<file path="src/rtl/dram_rd_ctrl_pkg.sv">
// Shared definitions for the cache-side DRAM read blocks: the read FSM
// state encoding and the default burst/timeout sizing.
package dram_rd_ctrl_pkg;

  typedef enum logic [1:0] {
    IDLE = 2'd0,
    READ = 2'd1,
    GAP  = 2'd2,
    DONE = 2'd3
  } rd_state_e;

  localparam int         DEFAULT_BLOCK_SIZE     = 16;
  localparam logic [7:0] DEFAULT_TIMEOUT_CYCLES = 8'd255;

endpackage

</file>
<file path="src/rtl/dram_rd_ctrl.sv">
// DRAM burst read controller: turns a held cache read request into
// BLOCK_SIZE single-word memory reads at ascending addresses and returns
// each word with a one-cycle dram_val pulse.
// Optional feature: define DRAM_RD_TIMEOUT_EN to build a per-word wait
// counter that substitutes a zero word and raises the sticky rd_err flag
// when memory fails to ack within TIMEOUT_CYCLES cycles.
module dram_rd_ctrl
  import dram_rd_ctrl_pkg::*;
#(
  parameter int         BLOCK_SIZE     = DEFAULT_BLOCK_SIZE,
  parameter logic [7:0] TIMEOUT_CYCLES = DEFAULT_TIMEOUT_CYCLES
) (
  input  logic        clock,
  input  logic        rst,
  input  logic        dram_rd_req,
  input  logic [31:0] dram_rd_addr,
  output logic [31:0] dram_rd_data,
  output logic        dram_val,
  output logic        mem_rd_en,
  output logic [31:0] mem_addr,
  input  logic [31:0] mem_rdata,
  input  logic        mem_ack,
  output logic        rd_busy,
  output logic        rd_err
);

  localparam int                BEAT_W    = $clog2(BLOCK_SIZE);
  localparam logic [BEAT_W-1:0] LAST_BEAT = BEAT_W'(BLOCK_SIZE - 1);

  rd_state_e         state_q, state_d;
  logic [BEAT_W-1:0] beat_q;
  logic [31:0]       base_q;
  logic              abort_q;      // requester dropped req during this access
  logic              timeout_hit;  // current READ cycle is treated as an ack
  logic              word_done;    // access completes at the coming edge
  logic              deliver;      // completed word goes back to the cache
  logic [31:0]       word_data;

  assign word_done = (state_q == READ) && (mem_ack || timeout_hit);
  assign deliver   = word_done && dram_rd_req && !abort_q;
  assign word_data = mem_ack ? mem_rdata : 32'h0000_0000;

`ifdef DRAM_RD_TIMEOUT_EN
  logic [7:0] wait_cnt_q;
  logic       rd_err_q;

  // The cycle in which the wait counter shows TIMEOUT_CYCLES-1 is the
  // TIMEOUT_CYCLES-th cycle spent waiting, so that cycle closes the access.
  assign timeout_hit = (state_q == READ) && !mem_ack &&
                       (wait_cnt_q == TIMEOUT_CYCLES - 8'd1);

  // Per-word wait counter (zero outside READ) and sticky timeout flag.
  always_ff @(posedge clock) begin
    if (rst) begin
      wait_cnt_q <= 8'd0;
      rd_err_q   <= 1'b0;
    end else begin
      if (state_q == READ) wait_cnt_q <= wait_cnt_q + 8'd1;
      else                 wait_cnt_q <= 8'd0;
      if (timeout_hit)     rd_err_q   <= 1'b1;
    end
  end

  assign rd_err = rd_err_q;
`else
  assign timeout_hit = 1'b0;
  assign rd_err      = 1'b0;
`endif

  // State register, burst base/beat tracking and registered return data.
  // NOTE: sequential state uses non-blocking assignments so every register
  // samples pre-edge values regardless of statement order.
  always_ff @(posedge clock) begin
    if (rst) begin
      state_q      <= IDLE;
      beat_q       <= '0;
      base_q       <= 32'h0000_0000;
      abort_q      <= 1'b0;
      dram_rd_data <= 32'h0000_0000;
      dram_val     <= 1'b0;
    end else begin
      state_q  <= state_d;
      dram_val <= deliver;
      abort_q  <= (state_d == READ) && (abort_q || !dram_rd_req);
      if (state_q == IDLE && dram_rd_req) begin
        base_q <= dram_rd_addr;
        beat_q <= '0;
      end
      if (word_done) beat_q       <= beat_q + BEAT_W'(1);
      if (deliver)   dram_rd_data <= word_data;
    end
  end

  // Next-state logic and memory-side outputs.
  // NOTE: every output gets a default before the case so no path leaves a
  // value unassigned, which would otherwise infer a latch.
  always_comb begin
    state_d   = state_q;
    mem_rd_en = 1'b0;
    mem_addr  = 32'h0000_0000;
    rd_busy   = (state_q != IDLE);
    unique case (state_q)
      IDLE: begin
        if (dram_rd_req) state_d = READ;
      end
      READ: begin
        mem_rd_en = 1'b1;
        mem_addr  = base_q + 32'(beat_q);
        if (word_done) begin
          if (!dram_rd_req || abort_q) state_d = IDLE;
          else if (beat_q == LAST_BEAT) state_d = DONE;
          else                          state_d = GAP;
        end
      end
      GAP: begin
        state_d = dram_rd_req ? READ : IDLE;
      end
      DONE: begin
        if (!dram_rd_req) state_d = IDLE;
      end
      default: state_d = IDLE;
    endcase
  end

endmodule

</file>
<file path="config.mk">
export PLATFORM = ihp-sg13g2
export DESIGN_NAME = dram_rd_ctrl
export DESIGN_NICKNAME = d
export VERILOG_FILES = /design/src/rtl/dram_rd_ctrl_pkg.sv /design/src/rtl/dram_rd_ctrl.sv
export SDC_FILE = /design/constraint.sdc
export NUM_CORES = 1
export LEC_CHECK = 0
export BUFFER_PORTS_ARGS = -buffer_cell sg13g2_buf_2
export CORE_AREA = 18 18 137 140
export CTS_CLUSTER_SIZE = 5
export DETAILED_ROUTE_END_ITERATION = 10
export DIE_AREA = 0 0 155 158
export PLACE_DENSITY = 0.81
export SYNTH_ARGS = -nofsm -noshare
export SYNTH_HDL_FRONTEND = slang
export SYNTH_SLANG_ARGS = --single-unit
export TNS_END_PERCENT = 1
</file>
<file path="constraint.sdc">
create_clock -name clock -period 2.4 [get_ports clock]
set_input_delay 0.72 -clock clock [delete_from_list [all_inputs] [get_ports clock]]
set_output_delay 0.72 -clock clock [all_outputs]
set_load 0.02 [all_outputs]
</file>
# After elaboration in Yosys (flattened, before gate mapping)
# Cells that the tools add are included.
totals:
  register_bits: 72
  in_bits: 68
  output_inout_bits: 68
  wordCells: 36
classes:
  addsub: 2
  n_eq_ne: 5
  muxes: 12
  reduce_logical: 11
op_table:
  columns: ["cell", "n"]
  rows:
  - ["two-way mux 32 bit", 2]
  - ["adder 32 x 4 -> 32 bit", 1]
  - ["two-way mux 2 bit", 4]
  - ["two-way mux 4 bit", 2]
  - ["case mux 2 bit (4 select lines)", 1]
  - ["logical AND 1 bit", 5]
  - ["adder 4 x 1 -> 4 bit (second input constant)", 1]
  - ["equality test 2 x 1 -> 1 bit (second input constant)", 2]
  - ["equality test 2 bit (second input constant)", 2]
  - ["equality test 4 bit (second input constant)", 1]
  - ["nonzero test 2 bit", 2]
  - ["two-way mux 1 bit", 3]
  - ["zero test 1 bit", 2]
  - ["zero test 2 bit", 1]
  - ["logical OR 1 bit", 1]

# Longest topological paths before layout
# Gate-level depths: netlist of the first run.
logic_depth:
  word_depth: 7
  mapped_depth: 10
  mapped_depth_nobuf: 7

# Worst setup path before layout of the first run
# Ideal clock, no wire load.
synth_timing:
  path_kind: "register to output"
  from: "reg base_q[9]"
  to: "out mem_addr[24]"
  arrival_ps: 1274
  t_required_ps: 1680
  slack_ps: 406
  stages_incl_launch_ff: 9
  path_buffers: 2
  cell_sequence: "dfrbpq_1 and4_1 buf_2 and4_1 buf_4 nand4_1 nor4_1 xnor2_1 nor2_1"
synth_between:
  elab_chain_len: 2
synth_rtl:
  columns: ["element", "line_no", "source"]
  rows:
  - ["from (decl)", "dram_rd_ctrl.sv:32", "logic [31:0] base_q;"]
  - ["from (signal assigned)", "dram_rd_ctrl.sv:86", "base_q <= dram_rd_addr;"]
  - ["adder 32 x 4 -> 32 bit", "dram_rd_ctrl.sv:108", "mem_addr = base_q + 32'(beat_q);"]
  - ["two-way mux 32 bit", "dram_rd_ctrl.sv:102", "unique case (state_q)"]
  - ["to (decl)", "dram_rd_ctrl.sv:20", "output logic [31:0] mem_addr,"]
# No other way between the ends.

# Worst setup path in the final report of the first run
layout_timing:
  from: "reg base_q[9]"
  to: "out mem_addr[10]"
# The elaborated chain is that of the path after synthesis.

==> results of run 1 <==
-- worst paths after layout --
check | start | to | slack, ps | cells after the start
worst max register to register | state_q[1] | dram_rd_data[24] | 680 | 8
worst min-delay path | dram_rd_data[23] | dram_rd_data[23] | 300 | 2
worst max-delay path | base_q[9] | mem_addr[10] | -80 | 15
worst min register to register | dram_rd_data[23] | dram_rd_data[23] | 300 | 2
-- stage by stage --
stage | hold WS, ps | instances | worst slack [ps] | cell area, sq um | util [%]
2_1_floorplan | 287 | 564 | 406 | 7820 | -
4_1_cts | 301 | 733 | -7.22 | 9490 | 66.2
5_1_grt | 316 | 765 | -216 | 9880 | 68.9
3_3_place_gp | 285 | 703 | 206 | 8970 | 62.6
6_report | 297 | 765 | -81.7 | 9880 | 68.9
3_5_place_dp | 292 | 703 | 85.1 | 8970 | 62.6
-- Yosys cell counts, drive strengths merged --
| cell | count | area, sq um |
|---|---|---|
| and4 | 3 | 43.5 |
| o21ai | 10 | 90.7 |
| and3 | 1 | 12.7 |
| xnor2 | 25 | 363 |
| nor2 | 35 | 254 |
| nand3b | 4 | 50.8 |
| mux2 | 2 | 36.3 |
| and2 | 8 | 72.6 |
| inv | 8 | 43.5 |
| nand4 | 8 | 87.1 |
| nor4 | 13 | 152 |
| nand2 | 142 | 1030 |
| a21o | 3 | 38.1 |
| a21oi | 81 | 735 |
| nor2b | 1 | 9.07 |
| xor2 | 1 | 14.5 |
| tiehi | 1 | 7.26 |
| or3 | 3 | 38.1 |
| nand3 | 13 | 118 |
| dfrbpq | 72 | 3530 |
| nor3 | 9 | 96.2 |
| nand2b | 4 | 36.3 |
| buf | 41 | 399 |
| a22oi | 1 | 10.8 |
| tielo | 1 | 7.26 |
| or2 | 3 | 27.2 |
-- power groups by stage --
| stage | Combinational [mW] | Clock, mW | Sequential, mW |
|---|---|---|---|
| final | 0.228 | 0.849 | 1.71 |
| after global routing | 0.252 | 0.918 | 1.72 |
| after CTS | 0.210 | 0.863 | 1.71 |
| after detailed placement | 0.209 | 0 | 1.73 |
| after global placement | 0.204 | 0 | 1.72 |
| after floorplan | 0.121 | 0 | 1.72 |
-- worst reg2reg max path: stages (launching register included) --
cell	delay, ps
dfrbpq_1	190
nand2b_1	220
inv_1	210
and2_1	200
nand3b_1	290
buf_2	190
buf_1	160
nand2_1	70
a21oi_1	70
-- cells in the final DEF, fill, tap and decap left out, types with 2 or more instances in the layout --
master	instances
buf_8	18
buf_1	72
nor4_2	10
o21ai_1	10
inv_1	16
nor2_1	35
and4_2	2
nand3_1	13
nor3_2	4
xnor2_1	25
nand3b_1	4
mux2_1	2
tiehi	72
a21oi_2	3
nand2_1	142
or2_1	3
buf_4	2
nand2b_1	4
or3_1	3
nor3_1	5
dfrbpq_1	60
and2_1	7
a21oi_1	78
nand4_1	8
a21o_1	3
nor4_1	3
buf_2	142
dfrbpq_2	12
-- cell type report --
class                   instances  area, sq um  share of cell area (%)
clock inverters                 8         43.5                   0.441
inverters                       8         43.5                   0.441
multi-input cells             370         3450                    34.9
tie cells                      73          530                    5.36
flip-flops and latches         72         3550                    35.9
repair buffers                217         1870                    18.9
clock buffers                  17          392                    3.97
-- flip-flops by register name, summed over array words and instances (netlist names) --
signal        flops
state_q           2
dram_rd_data     32
dram_val          1
beat_q            4
abort_q           1
base_q           32
-- kinds of logic (layout without fill, tap and decap cells) --
group | count (synthesis) | count (layout) | synth area share (%)
buf+inv | 49 | 250 | 6.06
flops | 72 | 72 | 48.3
compound gates | 95 | 95 | 12.0
simple gates | 247 | 247 | 27.8
xor+xnor | 26 | 26 | 5.17
other cells | 2 | 73 | 0.199
mux | 2 | 2 | 0.497
-- layer usage --
metal	GRT usage, %	vias to the layer above
Metal5	0	-
Metal4	0.308	0
Metal3	13.6	159
Metal2	24.2	1878
Metal1	-	2152
-- timing repair --
item | CTS | global route
gates resized for setup | 11 | 26
cloned | 0 | 0
pin swaps | 7 | 14
setup buffers | 5 | 32
endpoints found under the setup margin | 27 | 24
==> results.cfg, run 1 <==
[layout]
nets = 827
drive_above_1_share_pct = 25.4
area_growth_syn_to_layout_pct = 35.3
fill_cells = 707
diodes = 0

[floorplanning]
nWellTaps = 0
start_util_pct = 50.9
die_x_um = 155
ioPinCount = 136
die_area_sq_um = 24500
die_h_um = 158
core.rowCount = 32
core_sq_um = 14300

[timing]
rsz0062_at_grt = true
timing.final.ws_setup_ps = -81.7
drv_fanout = 1
skew_ps = 3.74
finalCritPeriodShare_pct = 103
setup_viol = 1
hold_violations = 0
period_needed_ps = 2480
slew_violations = 0
slew_headroom_pct = 88.7
tns_ps = -81.7
max_freq_ghz = 0.403
worst_slew_pin_slew_ps = 284

[setup_path]
crit_path_top_delay_cell = dfrbpq_2
critPathMaxStageDelay_ps = 210
cp-start-kind = flop
worstSetupPathType = flop to output port
crit_family = buffers and inverters
end_kind = output port
critPathRequiredTime_ps = 1680
cp_num_buf_inv = 13
crit_chain = buf_1 > buf_1 > buf_1 > buf_1 > buf_1 > buf_1 > buf_1 > buf_1 > buf_1 > buf_1 > buf_1 > buf_1 > nand3_1 > mux2_1 > buf_2
cp.arrival_ps = 1760
cp_common_cell = buf_1
worstPathMaxFanout = 4

[route]
viasPerCell = 5.48
wl_metal2_um = 8800
route.metal3.wl_um = 7370
vias = 4189
wirelength_um = 17200
firstDrtPassIters = 5
highest-signal-layer = Metal4
dr.first_iter.drc_count = 280
drc = 0
postRouteAntennaNets = 0
dr_wl_metal4_um = 1040
wl_per_cell_um = 22.5

[clocking]
tritoncts = built
clock_sinks = 72
clk_pin_slew_ps = 40
cts_buffers = 17
h-tree-depth = 4
clkLatencyLatePin_ps = 330
clk_path_buf_depth = 2
holdBufCountCts = 0
cts_root_buffer = buf_4

[logic_synthesis]
ys_ff_latch = 72
ys_warn_count = 1
synthDistinctLibCells = 31
netlist_area_sq_um = 7300
ys_seq_area_share_pct = 48.3
syn_avg_cell_area_sq_um = 14.8
synthCells = 493

[power_and_ir_drop]
internal-power_mw = 2.29
pwr-share-seq_pct = 61.4
power_density_nw_per_um2 = 282
p_leak_nw = 331
pwr-share-comb_pct = 8.2
p_total_mw = 2.79
irDropWorstVdd_uv = 5180
p_switching_mw = 0.501
p_clk_share_pct = 30.4
swShare_pct = 18.0

[global_routing]
antenna_found_initial = 0
grt_pass1_vias = 4099
grt_pass1_wl_um = 25200
grtUsageTotal_pct = 9.15
grt_max_degree = 17
grt_remaining_overflow = 0

[place]
hpwl_um = 13200
gp_congestion = 0.570
port_buffers = 134

[run_status]
status = finished, violations left
failed_checks = fanout limit, setup timing

[hold_path]
hold_path.class = flop to flop

[job]
cap_violations = 0
Note: power is estimated with default switching activity, not from simulation.
==> inputs of run 2 (changes only) <==
Settings changed: RECOVER_POWER set to 50.
==> results.cfg, run 2 (synthesis gave the netlist of run 1 again) <==
[run_status]
status = finished, violations left
failed_checks = fanout limit, setup timing

[job]
cap_violations = 0

[floorplanning]
ioPinCount = 136
start_util_pct = 50.9
die_area_sq_um = 24500
core_sq_um = 14300
die_x_um = 155
nWellTaps = 0
die_h_um = 158
core.rowCount = 32

[power_and_ir_drop]
pwr-share-comb_pct = 8.1
p_clk_share_pct = 30.5
p_switching_mw = 0.503
p_total_mw = 2.79
p_leak_nw = 329
power_density_nw_per_um2 = 284
swShare_pct = 18.0
pwr-share-seq_pct = 61.4
irDropWorstVdd_uv = 5190
internal-power_mw = 2.29

[place]
hpwl_um = 13200
gp_congestion = 0.570
port_buffers = 134
place_inst = 703

[setup_path]
worstPathMaxFanout = 4
crit_family = buffers and inverters
crit_path_top_delay_cell = dfrbpq_2
cp_num_buf_inv = 13
worstSetupPathType = flop to output port
cp-start-kind = flop
cp_common_cell = buf_1
cp.arrival_ps = 1770
crit_chain = buf_1 > buf_1 > buf_1 > buf_1 > buf_1 > buf_1 > buf_1 > buf_1 > buf_1 > buf_1 > buf_1 > buf_1 > nand3_1 > mux2_1 > buf_2
critPathMaxStageDelay_ps = 210
critPathRequiredTime_ps = 1680
end_kind = output port

[timing]
rsz0062_at_grt = true
timing.final.ws_setup_ps = -86.1
skew_ps = 3.90
slew_headroom_pct = 88.7
slew_violations = 0
hold_violations = 0
drv_fanout = 1
period_needed_ps = 2490
finalCritPeriodShare_pct = 104
setup_viol = 1
tns_ps = -86.1
worst_slew_pin_slew_ps = 282
max_freq_ghz = 0.402

[clocking]
tritoncts = built
clk_pin_slew_ps = 40
cts_buffers = 17
h-tree-depth = 4
clock_sinks = 72
clk_path_buf_depth = 2
clkLatencyLatePin_ps = 330
cts_root_buffer = buf_4

[layout]
nets = 827
top_regs = base_q: 32 flops, dram_rd_data: 32 flops, beat_q: 4 flops
drive_above_1_share_pct = 20.8
diodes = 0
fin_cells = 765
final_cell_mix = 142 x nand2_1, 107 x buf_2, 107 x buf_1
final_common_cell = nand2_1
fill_cells = 725
area_growth_syn_to_layout_pct = 34.5

[route]
wirelength_um = 17200
vias = 4162
firstDrtPassIters = 5
viasPerCell = 5.44
wl_per_cell_um = 22.5
postRouteAntennaNets = 0
drc = 0
dr.first_iter.drc_count = 262

[global_routing]
grt_pass1_vias = 4099
grt_remaining_overflow = 0
antenna_found_initial = 0
grt_max_degree = 17
grt_pass1_wl_um = 25200
metal3_usage_pct = 13.6
grt_util_metal4_pct = 0.308
busiest_layer = Metal2
grt.metal2_usage_pct = 24.2
grtUsageTotal_pct = 9.15

[hold_path]
hold_path.class = flop to flop
==> run 2: cell count changes in the layout (fill, tap and decap cells not counted) <==
cell,delta
buf_2,-35
buf_1,+35
==> run 2: layout make-up <==
| class | instances | area, sq um | area share [%] |
|---|---|---|---|
| Multi-Input combinational cell | 370 | 3450 | 35.2 |
| Clock inverter | 8 | 43.5 | 0.444 |
| Sequential cell | 72 | 3550 | 36.1 |
| Clock buffer | 17 | 392 | 3.99 |
| Tie cell | 73 | 530 | 5.40 |
| Timing Repair Buffer | 217 | 1810 | 18.4 |
| Inverter | 8 | 43.5 | 0.444 |
==> run 2: what timing repair did <==
action,CTS,global route
hold buffers,0,0
setup buffers,5,32
pin swaps,7,14
gates resized for setup,11,26
endpoints found under the setup margin,27,24
==> run 2: power by group through the flow <==
stage,Sequential [mW],Combinational [mW],Clock [mW]
after detailed placement,1.73,0.209,0
after CTS,1.71,0.210,0.863
after floorplan,1.72,0.121,0
after global placement,1.72,0.204,0
after global routing,1.72,0.250,0.918
final,1.71,0.225,0.850
==> run 2: tightest hold or removal path, delay by kind of cell (launching register included) <==
kind            cells  cell delay [ps]
compound gates      1               50
simple gates        1               30
flops               1              180
==> run 2: through the flow <==
| step | worst slack (ps) | hold slack [ps] | utilization (%) | cell area, sq um |
|---|---|---|---|---|
| floorplan | 406 | 287 | - | 7820 |
| global placement | 206 | 285 | 62.6 | 8970 |
| detailed placement | 85.1 | 292 | 62.6 | 8970 |
| CTS | -7.22 | 301 | 66.2 | 9490 |
| global route | -216 | 314 | 68.5 | 9820 |
| finish | -86.1 | 297 | 68.5 | 9820 |
==> run 2: routing by layer <==
metal	wire [um]	part of all wire (%)
Metal4	1050	6.1
Metal5	0	0
Metal2	8790	51
Metal3	7390	43
==> run 2: final timing paths <==
check                                 startpoint          endpoint  slack [ps]  cells after the start
worst max-delay path                   base_q[9]      mem_addr[10]         -90                     15
worst min register to register  dram_rd_data[22]  dram_rd_data[22]         300                      2
worst min-delay path            dram_rd_data[22]  dram_rd_data[22]         300                      2
worst max register to register        state_q[1]  dram_rd_data[24]         690                      8
==> inputs of run 3 (changes only) <==
Settings changed: ABC_AREA set to 1, BUFFER_PORTS_ARGS -buffer_cell sg13g2_buf_2 to not set, CORE_AREA 18 18 137 140 to 18 18 156 159, DIE_AREA 0 0 155 158 to 0 0 174 177, DONT_BUFFER_PORTS set to 1, PLACE_DENSITY 0.81 to not set.
==> results.cfg, run 3 <==
[global_routing]
grt_pass1_vias = 3386
grt_pass1_wl_um = 23300
grt_max_degree = 17
antenna_found_initial = 0
grt_remaining_overflow = 0
grtUsageTotal_pct = 6.77

[logic_synthesis]
synthSimpleGateAreaFrac_pct = 14.9
yosysMostFrequentCell = inv_1
syn_avg_cell_area_sq_um = 14.6
ys_seq_area_share_pct = 53.8
synthMuxAreaShare_pct = 0
netlist_area_sq_um = 6560
synth_ff_type = dfrbpq_1
synth_xor_area_share_pct = 0.442
ys_ff_latch = 72
synth.top_cells.by_count = 88 x inv_1, 73 x a21oi_1, 73 x o21ai_1
synthCells = 450
synthDistinctLibCells = 22
synthTopCellsByArea = dfrbpq_1 54%, a21oi_1 10%, o21ai_1 10%, inv_1 7.3%, nor2_1 4.4%
synth_comb_area_leader = compound AO/OA/AOI/OAI gates
synth-compound-area-share_pct = 20.8
ys_warn_count = 1
synth_top_area_share_pct = 53.8
yosysTopAreaCell = dfrbpq_1

[clocking]
tritoncts = built
clkLatencyLatePin_ps = 290
holdBufCountCts = 0
cts_root_buffer = buf_8
clock_sinks = 72
clk_path_buf_depth = 2
cts_buffers = 17
clk_pin_slew_ps = 30
h-tree-depth = 4

[layout]
area_growth_syn_to_layout_pct = 30.9
final_cell_mix = 95 x inv_1, 73 x o21ai_1, 72 x tiehi, 72 x buf_1
nets = 687
drive_above_1_share_pct = 11.5
fin_cells = 625
diodes = 0
final_common_cell = inv_1
fill_cells = 1183
top_regs = base_q: 32 flops, dram_rd_data: 32 flops, beat_q: 4 flops

[setup_path]
cp-start-kind = flop
critPathRequiredTime_ps = 1680
end_kind = output port
cp_num_buf_inv = 4
worstSetupPathType = flop to output port
critPathMaxStageDelay_ps = 190
cp_common_cell = nor3_2
worstPathMaxFanout = 3
cp.arrival_ps = 2360
crit_family = simple AND/OR/NAND/NOR gates
crit_chain = nand2_2 > o21ai_1 > nand2_2 > nand3_1 > nand4_1 > buf_2 > nor3_2 > nand4_1 > nor3_2 > nand4_1 > nor3_2 > nand3_1 > buf_1 > buf_2 > nor2_2 > nor2_1 > nor3_2 > buf_2
crit_path_top_delay_cell = dfrbpq_2

[timing]
slew_headroom_pct = 86.1
worst_slew_pin_slew_ps = 347
setup_viol = 20
rsz0062_at_grt = true
skew_ps = 4.52
period_needed_ps = 3080
max_freq_ghz = 0.325
whs_ps = 309
slew_violations = 0
hold_violations = 0
finalCritPeriodShare_pct = 128
timing.final.ws_setup_ps = -676
drv_fanout = 1

[floorplanning]
core.rowCount = 37
die_area_sq_um = 30800
core_sq_um = 19300
ioPinCount = 136
start_util_pct = 34.1
nWellTaps = 0
die_h_um = 177
die_x_um = 174

[place]
place_inst = 599
gp_congestion = 0.559
port_buffers = 0
hpwl_um = 12200
dp_slack_ps = -378

[route]
vias = 3334
dr.first_iter.drc_count = 138
viasPerCell = 5.33
firstDrtPassIters = 4
postRouteAntennaNets = 0
drc = 0
wl_per_cell_um = 23.9
wirelength_um = 14900

[run_status]
failed_checks = fanout limit, setup timing
status = finished, violations left

[power_and_ir_drop]
irDropWorstVdd_uv = 5040
p_leak_nw = 709
p_total_mw = 3.41
power_density_nw_per_um2 = 397

[hold_path]
hold_path.class = flop to flop

[job]
cap_violations = 0
==> run 3: cell count changes after synthesis, moves of 8 or more <==
cell / previous run / this run
inv_1: 8 / 88
xnor2_1: 25 / 0
nand3_1: 13 / 4
o21ai_1: 10 / 73
nor3_1: 7 / 26
a21oi_1: 81 / 73
buf_2: 8 / 0
nand2_1: 142 / 23
nor4_1: 12 / 0
==> run 3: final cells by class <==
cell class | instances | area, sq um | share of cell area [%]
Sequential cell | 72 | 3530 | 41.1
Clock inverter | 8 | 43.5 | 0.507
Multi-Input combinational cell | 265 | 2440 | 28.4
Timing Repair Buffer | 102 | 815 | 9.48
Tie cell | 73 | 530 | 6.17
Inverter | 88 | 481 | 5.60
Clock buffer | 17 | 749 | 8.72
==> run 3: final timing paths <==
path	start	end	slack, ps	depth (start not counted)
worst max-delay path	base_q[0]	mem_addr[28]	-680	18
worst min-delay path	base_q[22]	base_q[22]	310	2
worst max register to register	state_q[1]	base_q[13]	950	8
worst min register to register	base_q[22]	base_q[22]	310	2
==> run 3: cells by family (layout without fill, tap and decap cells) <==
group,Yosys count,in the layout
AO/OA/AOI/OAI,149,149
flip-flops,72,72
AND/OR/NAND/NOR,114,114
XOR/XNOR,2,2
buffers and inverters,111,215
other,2,73
==> run 3: power by group <==
part           internal, mW  total [mW]  switching, mW
combinational        0.0680       0.217          0.149
clock                  1.01        1.43          0.426
sequential             1.72        1.76         0.0456
==> run 3: layer usage <==
metal,part of all wire (%),vias up,global-route usage (%),wire length [um]
Metal2,51,1497,16.6,7640
Metal4,1.4,0,0,216
Metal3,47,43,11.1,7080
Metal5,0,-,0,0
Metal1,-,1794,-,-
==> run 3: worst register-to-register path: cells and delay by family (launching register included) <==
| kind | cells | stage delay, ps |
|---|---|---|
| buf+inv | 4 | 680 |
| simple gates | 2 | 280 |
| flops | 1 | 190 |
| compound gates | 2 | 180 |
==> run 3: repair_timing <==
item / in CTS / in global routing
setup buffers: 0 / 1
setup endpoints to repair: 22 / 23
hold endpoints to repair: 0 / 0
pin swaps: 0 / 2
gates resized for setup: 19 / 4
==> run 3: stage by stage <==
stage / util (%) / cell area [sq um] / setup TNS [ps]
2_1_floorplan: - / 7080 / -4260
3_3_place_gp: 40.1 / 7720 / -3630
3_5_place_dp: 40.1 / 7720 / -4640
4_1_cts: 44.6 / 8590 / -9530
5_1_grt: 44.6 / 8590 / -14130
6_report: 44.6 / 8590 / -9400
